### src/rtl/hack_mem_bus.sv
// hack_mem_bus: Hack CPU data-port interconnect. Decodes each access into a
// one-hot region select, rebases the address to a region-local offset,
// realigns slave read data to the read latency, and captures illegal accesses.

// Per-region decoder: hit test and local offset for one address window.
module hack_mem_region #(
  parameter int               WIDTH = 16,
  parameter logic [WIDTH-1:0] BASE  = '0,
  parameter logic [WIDTH-1:0] LIMIT = '0
) (
  input  logic [WIDTH-1:0] addr,
  output logic             hit,
  output logic [WIDTH-1:0] off
);
  // An empty or inverted window can never hit.
  localparam logic             NONEMPTY = (LIMIT > BASE);
  localparam logic [WIDTH-1:0] SPAN     = LIMIT - BASE;

  // base <= addr < limit is the same as the modular offset being below the
  // window span; this also yields the rebased address for free.
  assign off = addr - BASE;
  assign hit = NONEMPTY && (off < SPAN);
endmodule

module hack_mem_bus #(
  parameter int                           WIDTH       = 16,
  parameter int                           NUM_REGIONS = 3,
  parameter logic [NUM_REGIONS*WIDTH-1:0] REGION_BASE = {16'd24576, 16'd16384, 16'd0},
  parameter logic [NUM_REGIONS*WIDTH-1:0] REGION_END  = {16'd24577, 16'd24576, 16'd16384},
  parameter int                           RD_LATENCY  = 1,
  parameter int                           CNT_W       = 8
) (
  input  logic                         clk,
  input  logic                         reset_n,
  input  logic [WIDTH-1:0]             cpu_addr,
  input  logic [WIDTH-1:0]             cpu_wdata,
  input  logic                         cpu_write,
  input  logic                         cpu_access,
  output logic [WIDTH-1:0]             cpu_rdata,
  output logic [NUM_REGIONS-1:0]       slv_sel,
  output logic [NUM_REGIONS-1:0]       slv_write,
  output logic [WIDTH-1:0]             slv_addr,
  output logic [WIDTH-1:0]             slv_wdata,
  input  logic [NUM_REGIONS*WIDTH-1:0] slv_rdata,
  output logic                         invalid_addr,
  input  logic                         err_clear,
  output logic                         err_valid,
  output logic [WIDTH-1:0]             err_addr,
  output logic                         err_write,
  output logic [CNT_W-1:0]             err_count
);
  logic [NUM_REGIONS-1:0]            hit;
  logic [NUM_REGIONS-1:0][WIDTH-1:0] off;
  logic [RD_LATENCY-1:0][NUM_REGIONS-1:0] sel_pipe;
  logic [NUM_REGIONS-1:0]            pipe_out;

  genvar g;
  generate
    for (g = 0; g < NUM_REGIONS; g++) begin : g_region
      hack_mem_region #(
        .WIDTH (WIDTH),
        .BASE  (REGION_BASE[g*WIDTH +: WIDTH]),
        .LIMIT (REGION_END[g*WIDTH +: WIDTH])
      ) u_region (
        .addr (cpu_addr),
        .hit  (hit[g]),
        .off  (off[g])
      );
    end
  endgenerate

  // Priority select: lowest-index hit wins so the select stays one-hot.
  always_comb begin
    logic found;
    found    = 1'b0;
    slv_sel  = '0;
    slv_addr = '0;
    for (int i = 0; i < NUM_REGIONS; i++) begin
      if (!found && hit[i]) begin
        slv_sel[i] = 1'b1;
        slv_addr   = off[i];
        found      = 1'b1;
      end
    end
  end

  assign invalid_addr = ~|slv_sel;
  assign slv_write    = slv_sel & {NUM_REGIONS{cpu_write}};
  assign slv_wdata    = cpu_wdata;

  // Select delay line: runs every cycle so read data lines up with its request.
  always_ff @(posedge clk or negedge reset_n) begin
    if (!reset_n) begin
      sel_pipe <= '0;
    end else begin
      sel_pipe[0] <= slv_sel;
      for (int i = 1; i < RD_LATENCY; i++) sel_pipe[i] <= sel_pipe[i-1];
    end
  end

  assign pipe_out = sel_pipe[RD_LATENCY-1];

  // Read mux: empty delayed select (invalid read) returns zero.
  always_comb begin
    cpu_rdata = '0;
    for (int i = 0; i < NUM_REGIONS; i++)
      if (pipe_out[i]) cpu_rdata = cpu_rdata | slv_rdata[i*WIDTH +: WIDTH];
  end

  logic             illegal;
  logic             valid_d, write_d;
  logic [WIDTH-1:0] addr_d;
  logic [CNT_W-1:0] cnt_d, cnt_base;

  assign illegal = (cpu_access | cpu_write) & invalid_addr;

  // Error next state: clear is applied first, then any capture on top of it.
  always_comb begin
    valid_d  = err_valid & ~err_clear;
    addr_d   = err_clear ? '0 : err_addr;
    write_d  = err_write & ~err_clear;
    cnt_base = err_clear ? '0 : err_count;
    cnt_d    = cnt_base;
    if (illegal) begin
      if (!valid_d) begin
        valid_d = 1'b1;
        addr_d  = cpu_addr;
        write_d = cpu_write;
      end
      if (cnt_base != {CNT_W{1'b1}}) cnt_d = cnt_base + CNT_W'(1);
    end
  end

  // Error capture registers.
  always_ff @(posedge clk or negedge reset_n) begin
    if (!reset_n) begin
      err_valid <= 1'b0;
      err_addr  <= '0;
      err_write <= 1'b0;
      err_count <= '0;
    end else begin
      err_valid <= valid_d;
      err_addr  <= addr_d;
      err_write <= write_d;
      err_count <= cnt_d;
    end
  end
endmodule

### config.mk
export PLATFORM = asap7
export DESIGN_NAME = hack_mem_bus
export DESIGN_NICKNAME = d
export VERILOG_FILES = /design/src/rtl/hack_mem_bus.sv
export SDC_FILE = /design/constraint.sdc
export NUM_CORES = 1
export LEC_CHECK = 0
export ABC_AREA = 1
export ABC_CLOCK_PERIOD_IN_PS = 480
export BUFFER_PORTS_ARGS = -buffer_cell BUFx2_ASAP7_75t_R
export CORE_MARGIN = 2
export CORE_UTILIZATION = 45
export CORNER = BC
export DETAILED_ROUTE_END_ITERATION = 10
export GPL_TIMING_DRIVEN = 0
export PLACE_DENSITY = 0.76
export REMOVE_ABC_BUFFERS = 1
export SYNTH_ARGS = -nofsm -noshare
export SYNTH_HDL_FRONTEND = slang
export SYNTH_SLANG_ARGS = --single-unit
### constraint.sdc
# times in ps, capacitances in fF
create_clock -name clk -period 480 [get_ports clk]
set_input_delay 48 -clock clk [delete_from_list [all_inputs] [get_ports clk]]
set_output_delay 48 -clock clk [all_outputs]
set_load 2 [all_outputs]
## After elaboration in Yosys (flattened, before gate mapping)

Index checks and enable logic that the tools add are counted.

| operators by class | value |
|---|---|
| reductions and logical operators | 6 |
| add/sub/neg operators | 3 |
| magnitude comparators | 3 |
| eq/ne operators | 1 |
| bitwise gates (word level) | 8 |
| muxes and demuxes | 19 |

Operators with widths:

| operator | count |
|---|---|
| 16-bit 2-to-1 mux | 9 |
| 16-bit OR | 2 |
| 16-bit by 15-bit subtractor with 16-bit output, second input constant | 2 |
| 8-bit 2-to-1 mux | 3 |
| 16-bit by 1-bit < comparator with 1-bit output, second input constant | 1 |
| 16-bit by 14-bit < comparator with 1-bit output, second input constant | 1 |
| 16-bit by 15-bit < comparator with 1-bit output, second input constant | 1 |
| 8-bit by 1-bit adder with 8-bit output, second input constant | 1 |
| 8-bit inequality test, second input constant | 1 |
| 1-bit 2-to-1 mux | 7 |
| 1-bit bitwise AND | 3 |
| 3-bit bitwise AND | 1 |
| 1-bit zero test | 3 |
| 3-bit OR reduction | 1 |
| 1-bit logical AND | 2 |
| 1-bit inverter | 1 |
| 1-bit OR | 1 |

| storage, ports and cells | value |
|---|---|
| register bits | 29 |
| logic and storage cells | 45 |
| output and inout bits | 81 |
| input bits | 85 |

## Longest topological paths before layout

Gate-level depths: netlist of run 1.

| depth | value |
|---|---|
| depth after elaboration | 12 |
| mapped depth | 8 |
| mapped depth without buffers | 7 |

## By module

A second synthesis of run 1 with hierarchy kept.

| second synthesis, totals | value |
|---|---|
| cell total of the unflattened synthesis | 347 |
| area total of the unflattened synthesis | 40.153 um2 |

Modules (own cells, without submodules):

| module | seq. area each (um2) | area each (um2) | instances | cells an instance |
|---|---|---|---|---|
| hack_mem_bus | 10.993 | 34.248 | 1 | 280 |
| hack_mem_region at g_region[2].u_region | 0.000 | 3.018 | 1 | 33 |
| hack_mem_region at g_region[1].u_region | 0.000 | 1.575 | 1 | 17 |
| hack_mem_region at g_region[0].u_region | 0.000 | 1.312 | 1 | 17 |

## Worst setup path after synthesis of run 1

No wires, ideal clock.

| timing path | value |
|---|---|
| path kind | input to output |
| start point | input port cpu_addr[15] |
| end point | output port slv_addr[10] |
| required time | 432.0 ps |
| path slack | 277.8 ps |
| arrival | 154.2 ps |
| path buffers | 1 |
| stages on the path | 7 |
| cell sequence | INVx1 -> NAND2x1 -> NOR2x1 -> NAND2x1 -> OAI21x1 -> BUFx2 -> AND2x2 |

| on the way | value |
|---|---|
| word-level cells in the longest chain between the ends | 8 |
| elaborated cells between the ends (all ways) | 14 |

RTL lines:

| what | line | text |
|---|---|---|
| from (decl) | 35 | `input logic [WIDTH-1:0] cpu_addr,` |
| parallel branches: the longest is 7 deep, another holds 16-bit by 15-bit subtractor with 16-bit output | n/a |  |
| 16-bit 2-to-1 mux * | 79 | `if (!found && hit[i]) begin` |
| to (decl) | 42 | `output logic [WIDTH-1:0] slv_addr,` |

Every way passes the cells marked *.

## Final worst setup path of run 1

| timing path | value |
|---|---|
| start point | input port cpu_write |
| end point | register err_count[1] |

| on the way | value |
|---|---|
| word-level cells in the longest chain between the ends | 3 |

RTL lines:

| what | line | text |
|---|---|---|
| from (decl) | 37 | `input logic cpu_write,` |
| 1-bit OR | 115 | `assign illegal = (cpu_access \| cpu_write) & invalid_addr;` |
| 1-bit bitwise AND | 115 |  |
| 8-bit 2-to-1 mux | 124 | `if (illegal) begin` |
| net cnt_d[1] | 113 | `logic [CNT_W-1:0] cnt_d, cnt_base;` |
| to (signal assigned) | 145 | `err_count <= cnt_d;` |
| to (decl) | 50 | `output logic [CNT_W-1:0] err_count` |

The timed path passes the listed nets, and every way through them passes these cells.

==> summary.md, run 1 <==
| Metric | Value |
|---|---|
| Clock latency on the worst-skew pair | `38 ps` |
| GPL Wtd Cong | `0.535` |
| Final ANT Viol Nets | `0` |
| TritonCTS clock tree | `done` |
| Cts bufs inserted | `5` |
| Min setup slack post-route | `187 ps` |
| # DRC | `0` |
| Power per standard cell area | `4910 mW/mm2` |
| Number of synthesis warnings | `1` |
| Layout Nets | `560` |
| DRT Pass-1 Iters | `3` |
| Average wire per standard cell | `2.06 um` |
| Total wire length | `1120 um` |
| Cell taking the most area after synthesis | `DFFASRHQNx1` |
| CP arrival | `318 ps` |
| All-Layer GR Usage | `7.35%` |
| Max clock buf depth | `2` |
| Die Area | `179 um2` |
| Die width | `13.4 um` |
| Number of port buffers | `131` |
| Start point of the critical path | `cpu_write` |
| Clock Sinks | `29` |
| Vias | `3433` |
| CORE AREA | `85.8 um2` |
| Die Ht | `13.4 um` |
| Cts hold-fix bufs | `0` |
| Yosys top cell area share | `27.7%` |
| First-pass GRT wire length | `1710 um` |
| Static leakage | `0.0270 uW` |
| Fin crit share | `61.1%` |
| Worst-Margin Slew | `210 ps` |
| Max VDD drop | `0.00125 V` |
| Ys async rst share | `100%` |
| Seq. cell area | `11.0 um2` |
| Layout cell share with drive strength beyond 1 | `35.7%` |
| Top_reg_cell synth | `DFFASRHQNx1` |
| CP Cell Sequence | `BUFx2 > NOR2x1 > INVx1 > NAND2x2 > NAND2x1 > NAND2x1` |
| Vias in the first global route | `3306` |
| Min Tclk post-route | `293 ps` |
| Vias per inst | `6.31` |
| Crit path largest cell delay | `110 ps` |
| Worst Setup Start Kind | `input pin` |
| Netlist Area Pre-Place | `39.7 um2` |
| Status | `complete, no violations` |
| Syn Inst Count | `341` |
| Post-CTS Setup Bufs | `0` |
| Final hold vios | `0` |
| ANT cells | `0` |
| Slew Limit Fails | `0` |
| Setup TNS | `0 ps` |
| Max Cap Viol | `0` |
| Library cells used by synthesis | `23` |
| Count leader, synth | `NAND2x1` |
| DPL Wire Length | `900 um` |
| Clk slew on worst S/H paths | `21 ps` |
| Final setup fails | `0` |
| Hold_ws | `19.5 ps` |
| HP Class | `in2async` |
| Worst path most repeated cell | `NAND2x1` |
| WS Path Type | `in2reg` |
| CP Capture Type | `flop` |
| Synth cell count leaders | `NAND2x1, NOR2x1, INVx1` |
| Worst relative slew slack | `34.3%` |
| Peak fanout along the critical path | `26` |
| Starting DRT DRC Count | `72` |
| Worst Path Required | `504 ps` |
| I/O Pins | `166` |
| H-tree Lvls | `2` |
| Design area | `50.7 um2` |
| Yosys reg bits | `29` |
| Resized Gates After CTS | `0` |
| Layout Area Growth over Synthesis | `27.8%` |
| Placed inst area | `50.1 um2` |
| Setup Skew | `2.56 ps` |
| RSZ-0062 raised after global routing | `no` |
| Largest cells by area after synthesis | `DFFASRHQNx1, NAND2x1, NOR2x1, NAND3x1, AO21x1` |
| Largest net degree at the start of global routing | `30` |
| Placement Setup Slack | `146 ps` |
| Rows | `34` |
| Total global routing overflow | `0` |
| Seq/Total Area, Yosys | `27.7%` |
| Multi-input logic area | `24.1 um2` |
| Crit path max-delay cell type | `NAND2x2` |
| CTS root buf | `BUFx2` |
| Filler cell count | `514` |
| R2R Setup Slk | `257 ps` |
| Initial Utilization | `46.3%` |
| Fmax | `3410 MHz` |
| Average size of a mapped cell | `0.116 um2` |
| Startpoint of the worst register-to-register path | `err_valid` |
==> critical path: cells and delay by family <==
| family | cells | cell delay (ps) |
|---|---|---|
| buf+inv | 2 | 99 |
| simple gates | 4 | 164 |
==> metal layers <==
layer	wire (um)	part of all wire [%]	vias to the layer above	global-route usage, %
M3	501	45	250	14.0
M5	123	11	14	4.45
M6	10	0.89	0	0.684
M7	0	0	-	0
M1	-	-	1305	-
M4	129	12	129	3.33
M2	353	32	1735	14.0
==> path summary, 6_finish.rpt <==
| kind | to | cells after the start |
|---|---|---|
| max | err_count[1] | 6 |
| min | err_addr[10] | 1 |
| max reg2reg | err_addr[5] | 5 |
| min reg2reg | err_count[7] | 3 |
| max in group asynchronous | err_count[6] | 1 |
| min in group clk | pipe_out[0] | 2 |
==> layout make-up <==
class,count,share of cell area (%)
multi-input cells,235,47.5
clock inverters,1,0.144
flip-flops and latches,29,21.7
repair buffers,132,19.3
inverters,41,3.59
well taps,68,3.91
tie cells,31,2.67
clock buffers,7,1.21
==> stage by stage <==
step	total power, uW	cells	utilization [%]
global route	258	544	59.2
detailed placement	191	536	58.4
finish	249	544	59.2
floorplan	148	336	-
global placement	189	535	58.1
CTS	250	544	59.2
==> sequential cells by signal (all words and copies together), names as in the netlist <==
name	flops
err_write	1
err_count	8
pipe_out	3
err_addr	16
err_valid	1
==> cells in the final DEF (no fill, tap or decap), drive strengths merged <==
cell type | synthesis | final
AND2 | 18 | 18
AND3 | 17 | 17
AO21 | 34 | 34
AO22 | 16 | 16
AOI21 | 4 | 4
BUF | 34 | 139
DFFASRHQN | 29 | 29
INV | 41 | 42
NAND2 | 62 | 62
NAND3 | 21 | 21
NOR2 | 46 | 46
NOR3 | 2 | 2
OA21 | 1 | 1
OAI21 | 12 | 12
TIEHI | 1 | 29
TIELO | 1 | 2
XNOR2 | 2 | 2
==> logic make-up after synthesis <==
family	after synthesis	synth area share [%]
AO/OA/AOI/OAI	67	17.7
XOR/XNOR	2	0.808
buffers and inverters	75	11.5
flip-flops	29	27.7
other	2	0.220
AND/OR/NAND/NOR	166	42.1
==> power breakdown <==
| group | leakage (uW) | internal, uW | switching (uW) |
|---|---|---|---|
| sequential | 0.00313 | 72.5 | 6.43 |
| clock | 0.000462 | 27.0 | 33.9 |
| combinational | 0.0235 | 47.1 | 62.2 |
| total | 0.0270 | 147 | 103 |
No activity file was read; power rests on OpenSTA's default activity.
==> inputs of run 2 (changes only) <==
--- a/config.mk
+++ b/config.mk
@@ -6,10 +6,10 @@
 export NUM_CORES = 1
 export LEC_CHECK = 0
 export ABC_AREA = 1
-export ABC_CLOCK_PERIOD_IN_PS = 480
+export ABC_CLOCK_PERIOD_IN_PS = 260
 export BUFFER_PORTS_ARGS = -buffer_cell BUFx2_ASAP7_75t_R
 export CORE_MARGIN = 2
-export CORE_UTILIZATION = 45
+export CORE_UTILIZATION = 43
 export CORNER = BC
 export DETAILED_ROUTE_END_ITERATION = 10
 export GPL_TIMING_DRIVEN = 0
==> constraint.sdc (replaced) <==
# times in ps, capacitances in fF
create_clock -name clk -period 260 [get_ports clk]
set_input_delay 26 -clock clk [delete_from_list [all_inputs] [get_ports clk]]
set_output_delay 26 -clock clk [all_outputs]
set_load 2 [all_outputs]
==> run 2 against run 1 <==
  * Critical path depth is the same
  * Register-to-register slack lost 220 ps
  * Utilization down 2.8 points
  * Wire length is 1.5% higher
  * Clock skew grew 0.33 ps
  * Flip-flop and latch count is the same
  * Highest routed layer unchanged
  * Sequential share of layout area fell by 0.062 points
  * Cell count grew 0.37%
==> summary.md, run 2 (synthesis gave the netlist of run 1 again) <==
| Metric | Value |
|---|---|
| Startpoint of the worst register-to-register path | `err_valid` |
| Average wire per standard cell | `2.08 um` |
| Layout Area Growth over Synthesis | `28.1%` |
| Design area | `50.9 um2` |
| Setup Skew | `2.89 ps` |
| Post-CTS Setup Bufs | `0` |
| Min setup slack post-route | `34.5 ps` |
| Status | `complete, no violations` |
| Vias | `3417` |
| Cts bufs inserted | `5` |
| HP Class | `in2async` |
| Worst Setup Start Kind | `input pin` |
| Max reg flops | `16` |
| Share of power burned in registers | `32.1%` |
| CTS root buf | `BUFx2` |
| Worst-Margin Slew | `133 ps` |
| CP arrival | `247 ps` |
| Worst relative slew slack | `58.4%` |
| RSZ-0062 raised after global routing | `no` |
| CORE AREA | `90.3 um2` |
| Worst Reg2Reg Path Length in Cells | `5` |
| GPL Wtd Cong | `0.550` |
| Number of port buffers | `131` |
| Initial Utilization | `44.0%` |
| CP Cell Sequence | `BUFx2 > INVx3 > NAND2x1 > AO21x1 > NAND3x1 > NAND2x1` |
| Worst setup path end | `err_addr[7]` |
| Max clock buf depth | `2` |
| Internal Power | `269 uW` |
| Reg with most FFs | `err_addr` |
| H-tree Lvls | `2` |
| Worst r2r dst | `err_addr[7]` |
| Fin crit share | `86.7%` |
| Sw frac | `40.9%` |
| Final ANT Viol Nets | `0` |
| Placed inst area | `50.1 um2` |
| Layout Nets | `561` |
| Static leakage | `0.0272 uW` |
| Largest net degree at the start of global routing | `30` |
| Worst path most repeated cell | `NAND2x1` |
| Clk slew on worst S/H paths | `19 ps` |
| Power per standard cell area | `8930 mW/mm2` |
| Starting DRT DRC Count | `60` |
| DPL Wire Length | `892 um` |
| Net Sw Power | `186 uW` |
| First-pass GRT wire length | `1680 um` |
| Final hold vios | `0` |
| Placement Setup Slack | `-55.2 ps` |
| Die width | `13.6 um` |
| Non-filler cells, final | `546` |
| Start point of the critical path | `err_clear` |
| Die Area | `185 um2` |
| Logic gate share of total power | `44.6%` |
| Dpl cells | `538` |
| Crit path largest cell delay | `66 ps` |
| Vias per inst | `6.26` |
| Fmax | `4430 MHz` |
| Clock Power Share | `23.3%` |
| Clock latency on the worst-skew pair | `36 ps` |
| I/O Pins | `166` |
| ANT cells | `0` |
| DRT Pass-1 Iters | `3` |
| Vias in the first global route | `3133` |
| Rows | `35` |
| All-Layer GR Usage | `7.06%` |
| Max VDD drop | `0.00251 V` |
| CP Capture Type | `flop` |
| Min Tclk post-route | `226 ps` |
| Crit path max-delay cell type | `NAND2x1` |
| Filler cell count | `525` |
| R2R Setup Slk | `40 ps` |
| WS Path Type | `in2reg` |
| Die Ht | `13.6 um` |
| TritonCTS clock tree | `done` |
| Most common cell after layout, fill and taps aside | `BUFx2` |
| Worst Path Required | `282 ps` |
| # DRC | `0` |
| Final setup fails | `0` |
| Layout cell share with drive strength beyond 1 | `35.9%` |
| Most frequent cells in the layout | `BUFx2, NAND2x1, NOR2x1` |
| Slew Limit Fails | `0` |
| Total global routing overflow | `0` |
| Peak fanout along the critical path | `27` |
| Clock Sinks | `29` |
| Max Cap Viol | `0` |
| Total wire length | `1140 um` |
==> run 2: what timing repair did <==
action / 4_1_cts / 5_1_grt
endpoints found under the setup margin: 20 / 2
hold buffers: 0 / 0
hold endpoints to repair: 0 / 0
pin swaps: 1 / 0
resized for setup: 1 / 1
cloned: 1 / 0
==> run 2: power groups by stage <==
| stage | clock, uW | sequential [uW] | combinational, uW |
|---|---|---|---|
| after floorplan | 0 | 148 | 125 |
| final | 106 | 146 | 203 |
| after global routing | 111 | 147 | 213 |
| after CTS | 107 | 146 | 205 |
| after detailed placement | 0 | 149 | 203 |
| after global placement | 0 | 149 | 200 |
==> run 2: how the worst min path moves through the flow <==
stage / startpoint / to / cells after the start / slack [ps]
floorplan: reset_n / err_addr[0] / 0 / 9
global placement: reset_n / err_addr[7] / 1 / 45
detailed placement: cpu_addr[13] / pipe_out[1] / 2 / 45
CTS: reset_n / err_count[0] / 1 / 4
global route: reset_n / err_addr[7] / 1 / 2
finish: reset_n / err_addr[7] / 1 / 2
==> run 2: final cells by class <==
type,count,area (um2),share of cell area (%)
clock buffer,7,0.612,1.20
inverter,41,1.84,3.61
multi-input combinational,236,24.2,47.6
sequential,29,11.0,21.6
tap,70,2.04,4.01
tie,31,1.36,2.66
timing repair buffer,132,9.81,19.3
==> run 2: metrics by stage <==
step           util (%)  TNS [ps]  total power, uW  hold slack [ps]
6_report           56.3         0              454             1.90
5_1_grt            56.3         0              471             2.05
2_1_floorplan         -      -165              273             9.10
4_1_cts            56.3         0              458             3.60
3_5_place_dp       55.5     -1230              352             44.8
3_3_place_gp       55.2     -1400              349             44.8
==> run 2: critical path: cells and delay by family <==
kind | cells | cell delay (ps)
AND/OR/NAND/NOR | 3 | 87
buffers and inverters | 2 | 91
AO/OA/AOI/OAI | 1 | 26
==> run 2: per-layer routing <==
metal,vias up,wire [um],global-route usage (%)
M1,1307,-,-
M2,1753,396,15.4
M3,277,473,13.1
M4,68,202,4.26
M5,12,55,1.64
M6,0,8,0.537
M7,-,0,0
==> inputs of run 3 (changes only) <==
--- a/config.mk
+++ b/config.mk
@@ -13,7 +13,7 @@
 export CORNER = BC
 export DETAILED_ROUTE_END_ITERATION = 10
 export GPL_TIMING_DRIVEN = 0
-export PLACE_DENSITY = 0.76
+export PLACE_DENSITY = 0.79
 export REMOVE_ABC_BUFFERS = 1
 export SYNTH_ARGS = -nofsm -noshare
 export SYNTH_HDL_FRONTEND = slang
==> run 3 against run 2 <==
  * The run now ends with negative hold slack unresolved
  * Design area is 0.97% higher
  * Via count is 0.67% lower
  * Combinational power hardly changed
  * Worst setup slack worse by 12 ps
  * Flip-flop and latch count stayed put
  * Clock-buffer cell count is 1 higher
  * Clock power is 39% higher
  * Global-route usage is 0.17 points higher
  * Sequential power hardly changed
  * Sequential share of layout area is 0.21 points lower
  * Wire length is 0.18% lower
  * Worst hold slack worse by 3.3 ps
  * Critical endpoint is now err_count[1]
  * Highest routed layer unchanged
==> summary.md, run 3 (synthesis gave the netlist of run 1 again) <==
| Metric | Value |
|---|---|
| Total wire length | `1130 um` |
| Power per standard cell area | `9690 mW/mm2` |
| Worst Setup Start Kind | `input pin` |
| Clk slew on worst S/H paths | `22 ps` |
| WS Path Type | `in2reg` |
| Die width | `13.6 um` |
| Status | `finished, violations left` |
| Max reg flops | `16` |
| Vias per inst | `6.18` |
| M2 wire length | `390 um` |
| Average wire per standard cell | `2.06 um` |
| CP Capture Type | `flop` |
| Cts hold-fix bufs | `0` |
| Final hold vios | `1` |
| RSZ-0062 raised after global routing | `no` |
| Fin crit share | `91.5%` |
| Multi-input logic area | `24.2 um2` |
| Worst Reg2Reg Path Length in Cells | `5` |
| Peak fanout along the critical path | `22` |
| Final ANT Viol Nets | `0` |
| Hold_ws | `-1.37 ps` |
| DRT Pass-1 Iters | `6` |
| GPL Wtd Cong | `0.537` |
| Setup TNS | `0 ps` |
| Max VDD drop | `0.00292 V` |
| CORE AREA | `90.3 um2` |
| H-tree Lvls | `2` |
| Resized Gates After CTS | `0` |
| Internal Power | `309 uW` |
| Net Sw Power | `189 uW` |
| Design area | `51.4 um2` |
| Failing checks | `negative hold slack` |
| Startpoint of the worst register-to-register path | `err_valid` |
| Die Ht | `13.6 um` |
| Number of port buffers | `131` |
| Share of power burned in registers | `29.2%` |
| Sw frac | `38.0%` |
| Initial Utilization | `44.0%` |
| Min Tclk post-route | `238 ps` |
| Vias | `3394` |
| Worst r2r dst | `err_addr[12]` |
| Layout Nets | `563` |
| Clock latency on the worst-skew pair | `37 ps` |
| Filler cell count | `511` |
| Layout Area Growth over Synthesis | `29.4%` |
| First-pass GRT wire length | `1730 um` |
| Total global routing overflow | `0` |
| Post-CTS Setup Bufs | `2` |
| TritonCTS clock tree | `done` |
| Slew Limit Fails | `0` |
| Reg with most FFs | `err_addr` |
| Cts bufs inserted | `5` |
| Non-filler cells, final | `549` |
| DPL Wire Length | `899 um` |
| Min setup slack post-route | `22.1 ps` |
| Worst relative slew slack | `31.0%` |
| Dpl cells | `538` |
| Most common cell after layout, fill and taps aside | `BUFx2` |
| DR WL M4 | `222 um` |
| ANT cells | `0` |
| Rows | `35` |
| All-Layer GR Usage | `7.24%` |
| Seq. cell area | `11.0 um2` |
| Worst-Margin Slew | `221 ps` |
| Clock Sinks | `29` |
| Max clock buf depth | `2` |
| # DRC | `0` |
| I/O Pins | `166` |
| Fmax | `4200 MHz` |
| CTS root buf | `BUFx2` |
| Max Cap Viol | `0` |
| Logic gate share of total power | `41.2%` |
| Static leakage | `0.0276 uW` |
| M3 WL post-DR | `457 um` |
| Die Area | `185 um2` |
| CP arrival | `260 ps` |
| Placed inst area | `50.1 um2` |
| R2R Setup Slk | `37 ps` |
| Vias in the first global route | `3282` |
| Final setup fails | `0` |
| Starting DRT DRC Count | `46` |
| Worst Path Required | `282 ps` |
| Setup Skew | `3.30 ps` |
| Largest net degree at the start of global routing | `30` |
| HP Class | `in2async` |
| Final Util | `56.9%` |
| Most frequent cells in the layout | `BUFx2, NAND2x1, NOR2x1` |
| Placement Setup Slack | `-53.7 ps` |
| Clock Power Share | `29.6%` |
| Layout cell share with drive strength beyond 1 | `35.9%` |
-- run 3: area by class of cell --
class	instances	share of cell area, %
inverters	41	3.55
multi-input cells	236	47.0
tie cells	31	2.64
well taps	70	3.97
repair buffers	134	19.6
flip-flops and latches	29	21.4
clock buffers	8	1.84
-- run 3: stage by stage --
step	total power [uW]	hold WS [ps]
after floorplan	273	9.10
after global placement	349	44.5
after detailed placement	353	45.0
after CTS	500	1.96
after global routing	516	0.655
final	498	-1.37
-- run 3: worst max-delay path by stage --
stage | startpoint | end | slack (ps) | cells past startpoint
floorplan | cpu_addr[10] | err_count[3] | -8 | 6
global route | cpu_write | err_count[1] | 15 | 6
CTS | cpu_write | err_count[0] | 23 | 6
global placement | cpu_addr[13] | err_count[6] | -56 | 7
detailed placement | cpu_write | err_count[0] | -54 | 6
finish | cpu_write | err_count[1] | 22 | 6
-- run 3: power groups by stage --
| stage | registers (uW) | clock network [uW] | logic (uW) |
|---|---|---|---|
| 6_report | 145 | 147 | 205 |
| 3_3_place_gp | 149 | 0 | 200 |
| 3_5_place_dp | 149 | 0 | 204 |
| 5_1_grt | 146 | 153 | 216 |
| 2_1_floorplan | 148 | 0 | 125 |
| 4_1_cts | 145 | 148 | 207 |
-- run 3: critical path, stage by stage --
cell and delay (ps):
BUFx2 16, NOR2x1 24, INVx1 88, NAND2x2 73, NAND2x1 13, NAND2x1 13
-- run 3: routing by layer --
metal	vias up	part of all wire (%)	GRT usage (%)
M6	0	0.88	0.570
M4	58	20	4.94
M7	-	0	0
M1	1312	-	-
M5	14	4.5	1.60
M2	1762	34	15.7
M3	248	40	13.0
